**src/rtl/coin_entry_conditioner.sv**
```systemverilog
// Coin-entry front end for the vending controller.
// Synchronizes and debounces a bouncy active-low pushbutton together with the
// coin-type switches. Each accepted press produces exactly one registered
// coin pulse, or a reject pulse if no coin type is selected. A saturating
// count of accepted coins is also kept.
module coin_entry_conditioner #(
  parameter int unsigned DEBOUNCE_CYCLES = 50000
) (
  input  logic       clock,
  input  logic       reset,
  input  logic       key_n,
  input  logic [1:0] coin_sel,
  output logic [1:0] coin,
  output logic       coin_valid,
  output logic       reject,
  output logic       busy,
  output logic [7:0] coin_count
);

  localparam int unsigned CNT_W = 16;

  // Terminal count: the D-th consecutive stable cycle has been observed.
  localparam logic [CNT_W-1:0] CNT_LAST = CNT_W'(DEBOUNCE_CYCLES - 1);

  typedef enum logic [2:0] {
    IDLE         = 3'd0,
    PRESS_WAIT   = 3'd1,
    EMIT         = 3'd2,
    HELD         = 3'd3,
    RELEASE_WAIT = 3'd4
  } state_t;

  state_t           state;
  logic [CNT_W-1:0] cnt;
  logic [1:0]       coin_lat;

  // Two-flop synchronizers. Stage _p0 may go metastable and _p1 is the
  // clean sample. key_p1 is the synchronized key (key_s) and sel_p1 is
  // the synchronized coin select (sel_s).
  logic       key_p0;
  logic       key_p1;
  logic [1:0] sel_p0;
  logic [1:0] sel_p1;

  // Saturating increment for the coin counter. It holds at all-ones
  // instead of wrapping.
  function automatic logic [7:0] sat_inc(input logic [7:0] val);
    if (val == 8'hFF) begin
      return val;
    end
    return val + 8'd1;
  endfunction

  // Whether the latched coin code names a real coin type.
  function automatic logic is_coin(input logic [1:0] sel);
    return (sel != 2'b00);
  endfunction

  // Input synchronizers. The reset values match the released button with
  // no coin selected, so a key held through reset is seen as a fresh edge.
  always_ff @(posedge clock) begin
    if (reset) begin
      key_p0 <= 1'b1;
      key_p1 <= 1'b1;
      sel_p0 <= 2'b00;
      sel_p1 <= 2'b00;
    end else begin
      key_p0 <= key_n;
      key_p1 <= key_p0;
      sel_p0 <= coin_sel;
      sel_p1 <= sel_p0;
    end
  end

  // ---- stage boundary: synchronized inputs -> debounce FSM ----

  // Debounce FSM with registered outputs. The coin and reject pulses are
  // loaded on the edge that enters EMIT, so they are high for exactly the
  // one cycle that state lasts. busy tracks the next state, so it is
  // registered in step with state.
  always_ff @(posedge clock) begin
    if (reset) begin
      state      <= IDLE;
      cnt        <= '0;
      coin_lat   <= 2'b00;
      coin       <= 2'b00;
      coin_valid <= 1'b0;
      reject     <= 1'b0;
      busy       <= 1'b0;
      coin_count <= 8'd0;
    end else begin
      // Pulse outputs default low and are raised only when entering EMIT.
      coin       <= 2'b00;
      coin_valid <= 1'b0;
      reject     <= 1'b0;

      unique case (state)
        IDLE: begin
          if (!key_p1) begin
            state <= PRESS_WAIT;
            cnt   <= '0;
            busy  <= 1'b1;
          end
        end

        PRESS_WAIT: begin
          if (key_p1) begin
            // Bounce: the key went high before it was stable long enough.
            state <= IDLE;
            cnt   <= '0;
            busy  <= 1'b0;
          end else if (cnt == CNT_LAST) begin
            state    <= EMIT;
            coin_lat <= sel_p1;
            if (is_coin(sel_p1)) begin
              coin       <= sel_p1;
              coin_valid <= 1'b1;
              coin_count <= sat_inc(coin_count);
            end else begin
              reject <= 1'b1;
            end
          end else begin
            cnt <= cnt + 1'b1;
          end
        end

        EMIT: begin
          state <= HELD;
        end

        HELD: begin
          // The coin is already latched, so a long hold or a change of
          // coin_sel here has no further effect.
          if (key_p1) begin
            state <= RELEASE_WAIT;
            cnt   <= '0;
          end
        end

        RELEASE_WAIT: begin
          if (!key_p1) begin
            state <= HELD;
          end else if (cnt == CNT_LAST) begin
            state <= IDLE;
            busy  <= 1'b0;
          end else begin
            cnt <= cnt + 1'b1;
          end
        end

        default: begin
          state <= IDLE;
          cnt   <= '0;
          busy  <= 1'b0;
        end
      endcase
    end
  end

  // Coin and reject are mutually exclusive, and a pulse always comes from
  // a busy conditioner.
  a_pulse_excl : assert property (@(posedge clock) disable iff (reset)
    !(coin_valid && reject));
  a_pulse_busy : assert property (@(posedge clock) disable iff (reset)
    (coin_valid || reject) |-> busy);
  a_coin_zero  : assert property (@(posedge clock) disable iff (reset)
    !coin_valid |-> (coin == 2'b00));
  a_coin_lat   : assert property (@(posedge clock) disable iff (reset)
    coin_valid |-> (coin == coin_lat));

endmodule

```
**config.mk**
```make
export PLATFORM = asap7
export DESIGN_NAME = coin_entry_conditioner
export DESIGN_NICKNAME = d
export VERILOG_FILES = /design/src/rtl/coin_entry_conditioner.sv
export SDC_FILE = /design/constraint.sdc
export NUM_CORES = 1
export LEC_CHECK = 0
export BUFFER_PORTS_ARGS = -buffer_cell BUFx4_ASAP7_75t_R
export CORE_AREA = 1.2 1.2 8.7 14.4
export CORNER = TC
export DETAILED_ROUTE_END_ITERATION = 6
export DIE_AREA = 0 0 9.9 15.6
export GPL_TIMING_DRIVEN = 0
export PLACE_DENSITY = 0.57
export SYNTH_ARGS = -nofsm -noshare
export SYNTH_HDL_FRONTEND = slang
export SYNTH_SLANG_ARGS = --single-unit
export TNS_END_PERCENT = 1
```
**constraint.sdc**
```tcl
# times in ps, capacitances in fF
create_clock -name clock -period 385 [get_ports clock]
set_clock_uncertainty 5 [all_clocks]
set_input_delay 77 -clock clock [delete_from_list [all_inputs] [get_ports clock]]
set_output_delay 77 -clock clock [all_outputs]
set_load 1 [all_outputs]
```
### Word level (Yosys, flattened, before mapping)

Index checks and enable logic that the tools add are counted.

* add/subtract/negate cells: 2
* multipliers: 0
* muxes and demuxes: 27
* magnitude comparators: 0
* reduce and logical (&&, ||, !) cells: 9
* bitwise gates (word level): 6
* shift operators: 0
* div/mod/pow operators: 0
* equality and inequality tests: 14

Operator list (number)
* $mux 16: 5
* $pmux 16 s5: 1
* $mux 3: 6
* $add 16x1->16 const B: 1
* $eq 16x16->1 const B: 1
* $pmux 3 s5: 1
* $mux 1: 12
* $ne 2x2->1 const B: 6
* $reduce_and 5->1: 2
* $add 8x1->8 const B: 1
* $eq 8x8->1 const B: 1
* $mux 8: 1
* $reduce_and 4->1: 2
* $eq 3x2->1 const B: 2
* $ne 3x3->1 const B: 2
* $not 1->1: 6
* $reduce_or 5->1: 1
* $pmux 1 s4: 1
* $reduce_or 4->1: 1
* $eq 3x1->1 const B: 1
* $eq 3x3->1 const B: 1
* $logic_not 3->1: 1
* $reduce_bool 2->1: 1
* $reduce_or 2->1: 1

* ROM bits: 0
* memories: 0
* memory bits (writable): 0
* output and inout port bits: 13
* flip-flop bits (word level): 38
* latch bits: 0

### Logic depth before layout (Yosys ltp)

Gate-level depths: netlist (run 1).

* word-level depth: 9
* mapped depth: 7

### Worst setup path after synthesis (run 1)

No wires, ideal clock.

* path type: register to register
* from: register cnt[1]
* to: register coin_valid
* stages on the path, launching flop included: 6
* path buffers: 0
* data arrival time: 289.3 ps
* library setup time: 21.3 ps
* path slack: 69.4 ps
* period minus slack after synthesis: 315.6 ps
* cells stage by stage: DFFHQNx1 > OR4x2 > OR5x1 > OR2x2 > OR5x2 > AOI21x1

* word-level cells in the longest chain between the ends: 3

Ends and longest elaborated chain
* start, declared: RTL line 34 `logic [CNT_W-1:0] cnt;`
* start signal, assigned: RTL line 123 `cnt <= cnt + 1'b1;`
* start signal, assigned: RTL line 147 `cnt <= cnt + 1'b1;`
* $eq 16x16->1: RTL line 112 `end else if (cnt == CNT_LAST) begin`
* $not 1->1 (no source line)
* $reduce_or 4->1 (no source line)
* end signal, assigned: RTL line 87 `coin_valid <= 1'b0;`
* end signal, assigned: RTL line 94 `coin_valid <= 1'b0;`
* end signal, assigned: RTL line 117 `coin_valid <= 1'b1;`
* end, declared: RTL line 14 `output logic coin_valid,`

No other way between the ends.
A chain may end at the register's enable or synchronous reset.

### Worst setup path after layout (run 1)

Ends and elaborated chain as after synthesis.

==> flow_summary.ini, run 1 <==
[status]
status = finished clean

[clock_tree]
clk_path_buf_depth = 2
cts_tree = built
post-cts-setup-buffers = 0
clkSinkCount = 38
cts_resized = 0
clk_pin_slew_worst_paths_ps = 25
cts_max_level = 2
clock_latency_ps = 57
cts_hold_buf = 0
cts_root_buffer = BUFx4
cts_made_buffers = 5

[detailed_routing]
routed-wl-m4_um = 29
drtPass1Iterations = 2
wl_m2_um = 173
top_layer = M5
via_per_inst = 5.80
wl_um = 537
ant_nets = 0
num_vias = 2000
route.m3.wl_um = 318
drt_iter0_drc = 17
drc_errors = 0
wl_per_cell_um = 1.56

[grt]
grt_first_pass_wirelength_um = 874
grt_max_degree = 14
grt_overflow = 0
grt_pass1_vias = 1979
grt_usage = 0.0444

[place]
place.detailed.hpwl_um = 417
post-place-ws_ps = 49.0
io_buffers = 17
place_congestion = 0.501

[synth]
mappedNetlistArea_um2 = 28.5
ys_seq_elements = 38
syn_inst = 224
yosysWarnings = 1
synth_top_area_frac = 0.389
async_reset_ff_frac = 0
ys_seq_area_frac = 0.389
yosysTopAreaCell = DFFHQNx1
synth.distinct_cells = 29
synth_ff_type = DFFHQNx1
syn_nets = 229
synth_area_leaders = DFFHQNx1 (39%), OR3x1 (7.1%), AND3x1 (5.8%)
syn_avg_cell_area_um2 = 0.127

[setup_path]
worstPathArrival_ps = 373
slowest_delay_ps = 69
r2r-start = cnt[1]
path_cells = OR4x2, OR5x1, OR2x2, OR5x2, AOI21x1
required_ps = 424
critPathTopFamily = simple AND/OR/NAND/NOR gates
cp_max_fo = 8
r2r_slack_ps = 51
critPathLaunch = cnt[1]
critPathKind = reg -> reg
cp_slowest_cell = DFFHQNx1
end_kind = flop
cp-start-kind = flop
worst-path-buf-inv = 0

[worst_hold_path]
worst_hold_startpoint = coin_sel[0]
hp-class = in -> reg

[sta]
setup_viol = 0
fin_ws_ps = 51.3
hold_viol_final = 0
fin_crit_ps = 334
tns_ps = 0
fmax_ghz = 3.00
hold_ws_ps = 38.5
max-slew-margin-rel = 0.789
finalMaxSlewViolations = 0
post-route-period-util = 0.867
rsz0062_at_grt = no
tightest_slew_ps = 67.4

[cells_and_area]
final_common_cell = DFFHQNx1
layout-drive-gt1-share = 0.269
diodes = 0
syn_to_final_growth_pct = 18.6
n_fill_cell = 474
nNetsFinal = 253
final_cell_mix = DFFHQNx1 (38), INVx1 (34), OR3x1 (23)

[floorplanning]
die_w_um = 9.90
core_area_um2 = 96.6
die-area_um2 = 154
die_h_um = 15.6
rows = 48
start_util = 0.295
pin_count = 18

[power]
vdd_ir_drop_max_uv = 1600
p_int_w = 0.000152
pwr_density_cell_nw_per_um2 = 6130
power.share.clock = 0.341
p_seq_frac = 0.576
p_leak_nw = 28.8
swShare = 0.265
pwr-share-comb = 0.083
power_switching_w = 0.0000549

[job]
max-cap-violations = 0
synthesized netlist by cell type, drive strengths merged (2+ instances only):
cell    number
BUF          9
AND4         2
AND3        19
OAI21        9
AOI21        7
OR2          7
OA211        6
OR4          8
INV         34
NAND3        2
OA21         2
OR5          4
OR3         23
AO21        10
NOR2        15
AO31         7
AND2         7
AND5         2
NAND2        5
DFFHQN      38
NOR3         3
routing by layer:
layer | up-vias | global-route usage
M1 | 827 | -
M2 | 1089 | 0.0716
M3 | 71 | 0.108
M4 | 13 | 0.0159
M5 | 0 | 0.0166
M6 | 0 | 0
M7 | - | 0
power groups by stage:
stage | sequential [W] | clock [W] | combinational, W
6_report | 0.000119 | 0.0000707 | 0.0000172
5_1_grt | 0.000120 | 0.0000757 | 0.0000181
4_1_cts | 0.000119 | 0.0000724 | 0.0000174
3_5_place_dp | 0.000124 | 0 | 0.0000173
3_3_place_gp | 0.000124 | 0 | 0.0000174
2_1_floorplan | 0.000124 | 0 | 0.0000135
final cells by class:
| class | count | area (um2) | area share |
|---|---|---|---|
| Multi-Input combinational cell | 143 | 15.3 | 0.452 |
| Sequential cell | 38 | 11.1 | 0.328 |
| Tap cell | 96 | 2.80 | 0.0828 |
| Timing Repair Buffer | 17 | 1.74 | 0.0513 |
| Inverter | 34 | 1.49 | 0.0440 |
| Buffer | 9 | 0.656 | 0.0194 |
| Clock buffer | 5 | 0.510 | 0.0151 |
| Clock inverter | 3 | 0.248 | 0.00733 |
cells by family after synthesis:
family                   Yosys count  synth area share
adder cells (fa/ha/maj)            1           0.00460
flip-flops                        38             0.389
AO/OA/AOI/OAI                     45             0.208
AND/OR/NAND/NOR                   97             0.324
buffers and inverters             43            0.0752
worst reg2reg max path, delay by kind of cell (launching register included):
family | cells | stage delay (ps)
flops | 1 | 69
simple gates | 4 | 228
compound gates | 1 | 20
path summary, 6_finish.rpt:
kind	depth (start not counted)	endpoint
worst max-delay path	5	coin_valid
worst min-delay path	2	sel_p0[0]
worst max register to register	5	coin_valid
worst min register to register	1	key_p1
registers in the layout (all words and copies together), names as in the netlist:
signal and flops:
busy 1, sel_p0 2, state 3, reject 1, cnt 16, coin_count 8
key_p0 1, coin_valid 1, coin 2, key_p1 1, sel_p1 2
stage by stage:
stage | cells | cell area, um2 | power [W] | util
global route | 345 | 33.8 | 0.000213 | 0.350
CTS | 345 | 33.8 | 0.000209 | 0.350
finish | 345 | 33.8 | 0.000207 | 0.350
floorplan | 224 | 28.5 | 0.000138 | -
detailed placement | 337 | 33.1 | 0.000142 | 0.342
global placement | 337 | 33.1 | 0.000142 | 0.342
No activity file was read; power rests on OpenSTA's default activity.
==> run 2, diff against run 1 <==
- BUFFER_PORTS_ARGS: -buffer_cell BUFx4_ASAP7_75t_R -> default
- DONT_BUFFER_PORTS: default -> 1
- PLACE_DENSITY: 0.57 -> 0.56
==> run 2 against run 1 <==
Total power increased by 5.2%. Cell area decreased by 4.7%. Largest cell class unchanged. Clock power increased by 18%. Sequential share of layout area increased by 1.6 points. Die area unchanged. Setup slack got worse by 0.31 ps. Critical path depth unchanged. Register-to-register slack about the same. Non-clock buffer count decreased by 17. Sequential power about the same. Highest routed layer unchanged. Sequential cell count unchanged. Worst hold slack got worse by 22 ps.
==> flow_summary.ini, run 2 (synthesis results as in run 1) <==
[floorplanning]
die_w_um = 9.90
rows = 48
die_h_um = 15.6
core_area_um2 = 96.6
die-area_um2 = 154
pin_count = 18
start_util = 0.295

[sta]
setup_viol = 0
tightest_slew_ps = 71.5
fin_crit_ps = 334
max-slew-margin-rel = 0.777
fmax_ghz = 2.99
post-route-period-util = 0.867
finalMaxSlewViolations = 0
rsz0062_at_grt = no
hold_viol_final = 0
tns_ps = 0

[clock_tree]
clk_pin_slew_worst_paths_ps = 22
clkSinkCount = 38
cts_root_buffer = BUFx4
cts_resized = 0
clock_latency_ps = 56
post-cts-setup-buffers = 0
cts_hold_buf = 0
clk_path_buf_depth = 2
cts_tree = built
cts_max_level = 2
cts_made_buffers = 5

[grt]
grt_pass1_vias = 1918
grt_first_pass_wirelength_um = 897
grt_max_degree = 12
grt_usage = 0.0454
grt_overflow = 0

[detailed_routing]
via_per_inst = 5.86
top_layer = M5
num_vias = 1917
drtPass1Iterations = 2
route.m3.wl_um = 319
wl_um = 544
ant_nets = 0
wl_m2_um = 185
drt_iter0_drc = 13
wl_per_cell_um = 1.66
routed-wl-m4_um = 27
drc_errors = 0

[setup_path]
endpoint = coin_valid
worstPathArrival_ps = 372
slowest_delay_ps = 68
required_ps = 423
rr_worst_depth = 5
r2r-start = cnt[1]
worst-path-buf-inv = 0
cp_slowest_cell = DFFHQNx1
r2r_slack_ps = 51
end_kind = flop
crit_cells = 5
critPathTopFamily = simple AND/OR/NAND/NOR gates
path_cells = OR4x2, OR5x1, OR2x2, OR5x2, AOI21x1
critPathKind = reg -> reg
cp-start-kind = flop
cp_max_fo = 8
r2r_end = coin_valid
critPathLaunch = cnt[1]

[place]
place_congestion = 0.497
place.detailed.hpwl_um = 420
io_buffers = 0

[power]
pwr_density_cell_nw_per_um2 = 6770
p_leak_nw = 25.7
power_switching_w = 0.0000493
vdd_ir_drop_max_uv = 1900
p_seq_frac = 0.548
power.share.clock = 0.381
swShare = 0.226
p_int_w = 0.000169
pwr-share-comb = 0.071

[cells_and_area]
top_register = cnt
syn_to_final_growth_pct = 13.0
final_common_cell = DFFHQNx1
top_regs = cnt x16, coin_count x8, state x3
nNetsFinal = 236
layout-drive-gt1-share = 0.212
largest_reg_flops = 16
fin_util = 0.334
diodes = 0
final_cell_mix = DFFHQNx1 (38), INVx1 (34), OR3x1 (23)

[worst_hold_path]
hp-class = in -> reg

[job]
max-cap-violations = 0

[status]
status = finished clean
## run 2: area by class of cell
cell class / instances / area [um2]
multi-input combinational: 143 / 15.3
sequential: 38 / 11.1
inverter: 34 / 1.49
tap: 96 / 2.80
fill: 454 / 64.3
buffer: 9 / 0.656
clock buffer: 7 / 0.919
## run 2: how the worst min path moves through the flow
stage | cells after the start | slack (ps) | to | from
floorplan | 1 | 41 | key_p1 | key_p0
global placement | 1 | 41 | key_p1 | key_p0
detailed placement | 1 | 41 | key_p1 | key_p0
CTS | 1 | 15 | sel_p0[0] | coin_sel[0]
global route | 1 | 13 | sel_p0[1] | coin_sel[1]
finish | 1 | 16 | sel_p0[1] | coin_sel[1]
## run 2: power groups by stage
| stage | combinational [W] | clock [W] | sequential [W] |
|---|---|---|---|
| 3_3_place_gp | 0.0000156 | 0 | 0.000124 |
| 5_1_grt | 0.0000164 | 0.0000881 | 0.000120 |
| 2_1_floorplan | 0.0000135 | 0 | 0.000124 |
| 6_report | 0.0000155 | 0.0000832 | 0.000119 |
| 4_1_cts | 0.0000156 | 0.0000850 | 0.000119 |
| 3_5_place_dp | 0.0000156 | 0 | 0.000124 |
## run 2: metrics by stage
step                instance area [um2]  std cells  setup WS (ps)  hold WS, ps  power (W)
finish                             32.2        327           51.0         16.5   0.000218
global route                       32.2        327           47.1         13.2   0.000224
CTS                                32.2        327           53.4         15.1   0.000220
detailed placement                 31.3        320           51.0         41.5   0.000140
global placement                   31.3        320           50.0         41.0   0.000140
floorplan                          28.5        224           69.5         40.7   0.000138
## run 2: layer usage
layer	global-route usage	vias to the layer above
M6	0	0
M3	0.110	53
M7	0	-
M1	-	792
M4	0.0149	15
M5	0.0150	0
M2	0.0766	1057
==> run 3, diff against run 2 <==
- ABC_AREA: default -> 1
- CORE_AREA: 1.2 1.2 8.7 14.4 -> 1.2 1.2 9.7 16.2
- DIE_AREA: 0 0 9.9 15.6 -> 0 0 10.9 17.4
- PLACE_DENSITY: 0.56 -> 0.55
- TNS_END_PERCENT: 1 -> default
==> run 3 against run 2 <==
Utilization fell by 0.65 points. Non-clock buffer count decreased by 2. Clock-buffer cell count stayed put. Sequential cell count is the same. Worst hold slack got worse by 0.48 ps. Setup slack improved by 31 ps. Via count grew 19%. Largest power group unchanged. Highest routed layer unchanged. Combinational power is 92% higher. Global-route usage rose by 0.11 points. Clock power rose by 5.8%. Sequential share of layout area fell by 7.3 points.
==> flow_summary.ini, run 3 <==
[clock_tree]
clk_pin_slew_worst_paths_ps = 24
cts_hold_buf = 0
clkSinkCount = 38
clk_path_buf_depth = 2
post-cts-setup-buffers = 0
cts_made_buffers = 5
cts_max_level = 2
cts_root_buffer = BUFx4
cts_resized = 0
cts_tree = built
clock_latency_ps = 57

[power]
fin_total_pwr_w = 0.000238
pwr_density_cell_nw_per_um2 = 5820
p_leak_nw = 33.4
vdd_ir_drop_max_uv = 1500

[cells_and_area]
fin_util = 0.327
syn_to_final_growth_pct = 11.4
final_common_cell = NAND2x1
layout-drive-gt1-share = 0.199
n_fill_cell = 615
finalInstanceArea_um2 = 40.9
nNetsFinal = 316
top_register = cnt
final_cell_mix = NAND2x1 (45), NOR2x1 (43), INVx1 (41)
largest_reg_flops = 16
top_regs = cnt x16, coin_count x8, state x3
diodes = 0

[synth]
ys_seq_elements = 38
syn_nets = 309
synth.most_common_cell = NAND2x1
ys_seq_area_frac = 0.302
synth_top_area_frac = 0.302
yosysWarnings = 1
synth.distinct_cells = 28
syn_avg_cell_area_um2 = 0.121
yosysTopAreaCell = DFFHQNx1
synthTopCellsByCount = NAND2x1 (45), NOR2x1 (43), INVx1 (41), DFFHQNx1 (38), AOI21x1 (23)
async_reset_ff_frac = 0
synth_area_leaders = DFFHQNx1 (30%), NAND2x1 (11%), NOR2x1 (10%)
mappedNetlistArea_um2 = 36.7
synth_ff_type = DFFHQNx1
syn_inst = 304

[sta]
tightest_slew_ps = 74.1
max-slew-margin-rel = 0.768
fmax_ghz = 3.30
hold_viol_final = 0
finalMaxSlewViolations = 0
rsz0062_at_grt = no
fin_crit_ps = 303
fin_ws_ps = 82.0
setup_viol = 0
post-route-period-util = 0.787
tns_ps = 0

[setup_path]
end_kind = flop
cp_slowest_cell = DFFHQNx1
crit_path_frequent_cell = AND3x2
required_ps = 425
slowest_delay_ps = 71
r2r_slack_ps = 82
worstPathArrival_ps = 343
worst-path-buf-inv = 2
critPathKind = reg -> reg
critPathTopFamily = simple AND/OR/NAND/NOR gates
cp_max_fo = 7
cp-start-kind = flop
path_cells = INVx2, AND3x2, AOI21x1, NAND2x2, OAI21x1, INVx4, AND3x2

[detailed_routing]
drc_errors = 0
routed-wl-m4_um = 29
wl_m2_um = 204
via_per_inst = 5.43
drtPass1Iterations = 2
wl_um = 681
route.m3.wl_um = 423
num_vias = 2290
ant_nets = 0
drt_iter0_drc = 46
wl_per_cell_um = 1.61

[floorplanning]
start_util = 0.294
core_area_um2 = 125
die_w_um = 10.9
die-area_um2 = 190
pin_count = 18
die_h_um = 17.4
rows = 55

[place]
place.detailed.hpwl_um = 574
io_buffers = 0
post-place-ws_ps = 80.7
placed_area_um2 = 39.9
place_congestion = 0.572

[grt]
grt_max_degree = 13
grt_overflow = 0
grt_first_pass_wirelength_mm = 1.12
grt_pass1_vias = 2330
grt_usage = 0.0465

[job]
max-cap-violations = 0

[status]
status = finished clean

[worst_hold_path]
hp-class = in -> reg
[run 3: cell types whose count changed after synthesis, sizes merged, moves of 6 or more]
cell,before,now
OAI21,9,19
OA211,6,0
INV,34,48
AOI21,7,23
NOR2,15,48
OR4,8,1
AO21,10,4
NAND2,5,52
AO31,7,0
AND3,19,11
XOR2,0,7
OR2,7,1
NAND3,2,11
OR3,23,7
[run 3: per-stage QoR]
stage,hold slack (ps),cells
detailed placement,41.7,414
global placement,41.6,414
finish,16.0,422
CTS,14.6,422
global route,13.4,422
floorplan,40.7,304
[run 3: final timing paths]
kind	start	endpoint	cells past startpoint
setup / recovery	state[1]	cnt[6]	7
hold / removal	coin_sel[1]	sel_p0[1]	1
setup reg to reg	state[1]	cnt[6]	7
hold reg to reg	key_p0	key_p1	1
[run 3: layout make-up]
type                       count  area [um2]  area share
multi-input combinational    211        22.7       0.555
sequential                    38        11.1       0.271
tap                          110        3.21      0.0783
inverter                      48        2.26      0.0552
clock buffer                   7       0.919      0.0224
buffer                         7       0.685      0.0167
clock inverter                 1      0.0729     0.00178
[run 3: worst reg2reg max path, stage by stage (launching register included)]
cell and delay, ps:
DFFHQNx1 71, INVx2 22, AND3x2 37, AOI21x1 25, NAND2x2 30, OAI21x1 34
INVx4 32, AND3x2 35
[run 3: cells by family (layout without fill, tap and decap cells)]
| kind of cell | count (synthesis) | after routing | share of synthesized area |
|---|---|---|---|
| AOI/OAI and AO/OA | 51 | 51 | 0.163 |
| xor gates and xnor gates | 7 | 7 | 0.0306 |
| buffers and inverters | 55 | 63 | 0.0802 |
| DFF | 38 | 38 | 0.302 |
| and+or+nand+nor | 153 | 153 | 0.425 |
[run 3: where the power goes]
group          internal (W)   total, W  leakage, nW  switching, W
Combinational    0.00000855  0.0000297         23.7     0.0000211
Sequential         0.000119   0.000121         8.36    0.00000189
Clock             0.0000462  0.0000880         1.29     0.0000417
[run 3: per-layer routing]
metal	vias up	track usage	part of all wire
M7	-	0	0
M1	970	-	-
M2	1242	0.0693	0.30
M4	19	0.0108	0.043
M6	0	0	0
M3	59	0.121	0.62
M5	0	0.0200	0.035
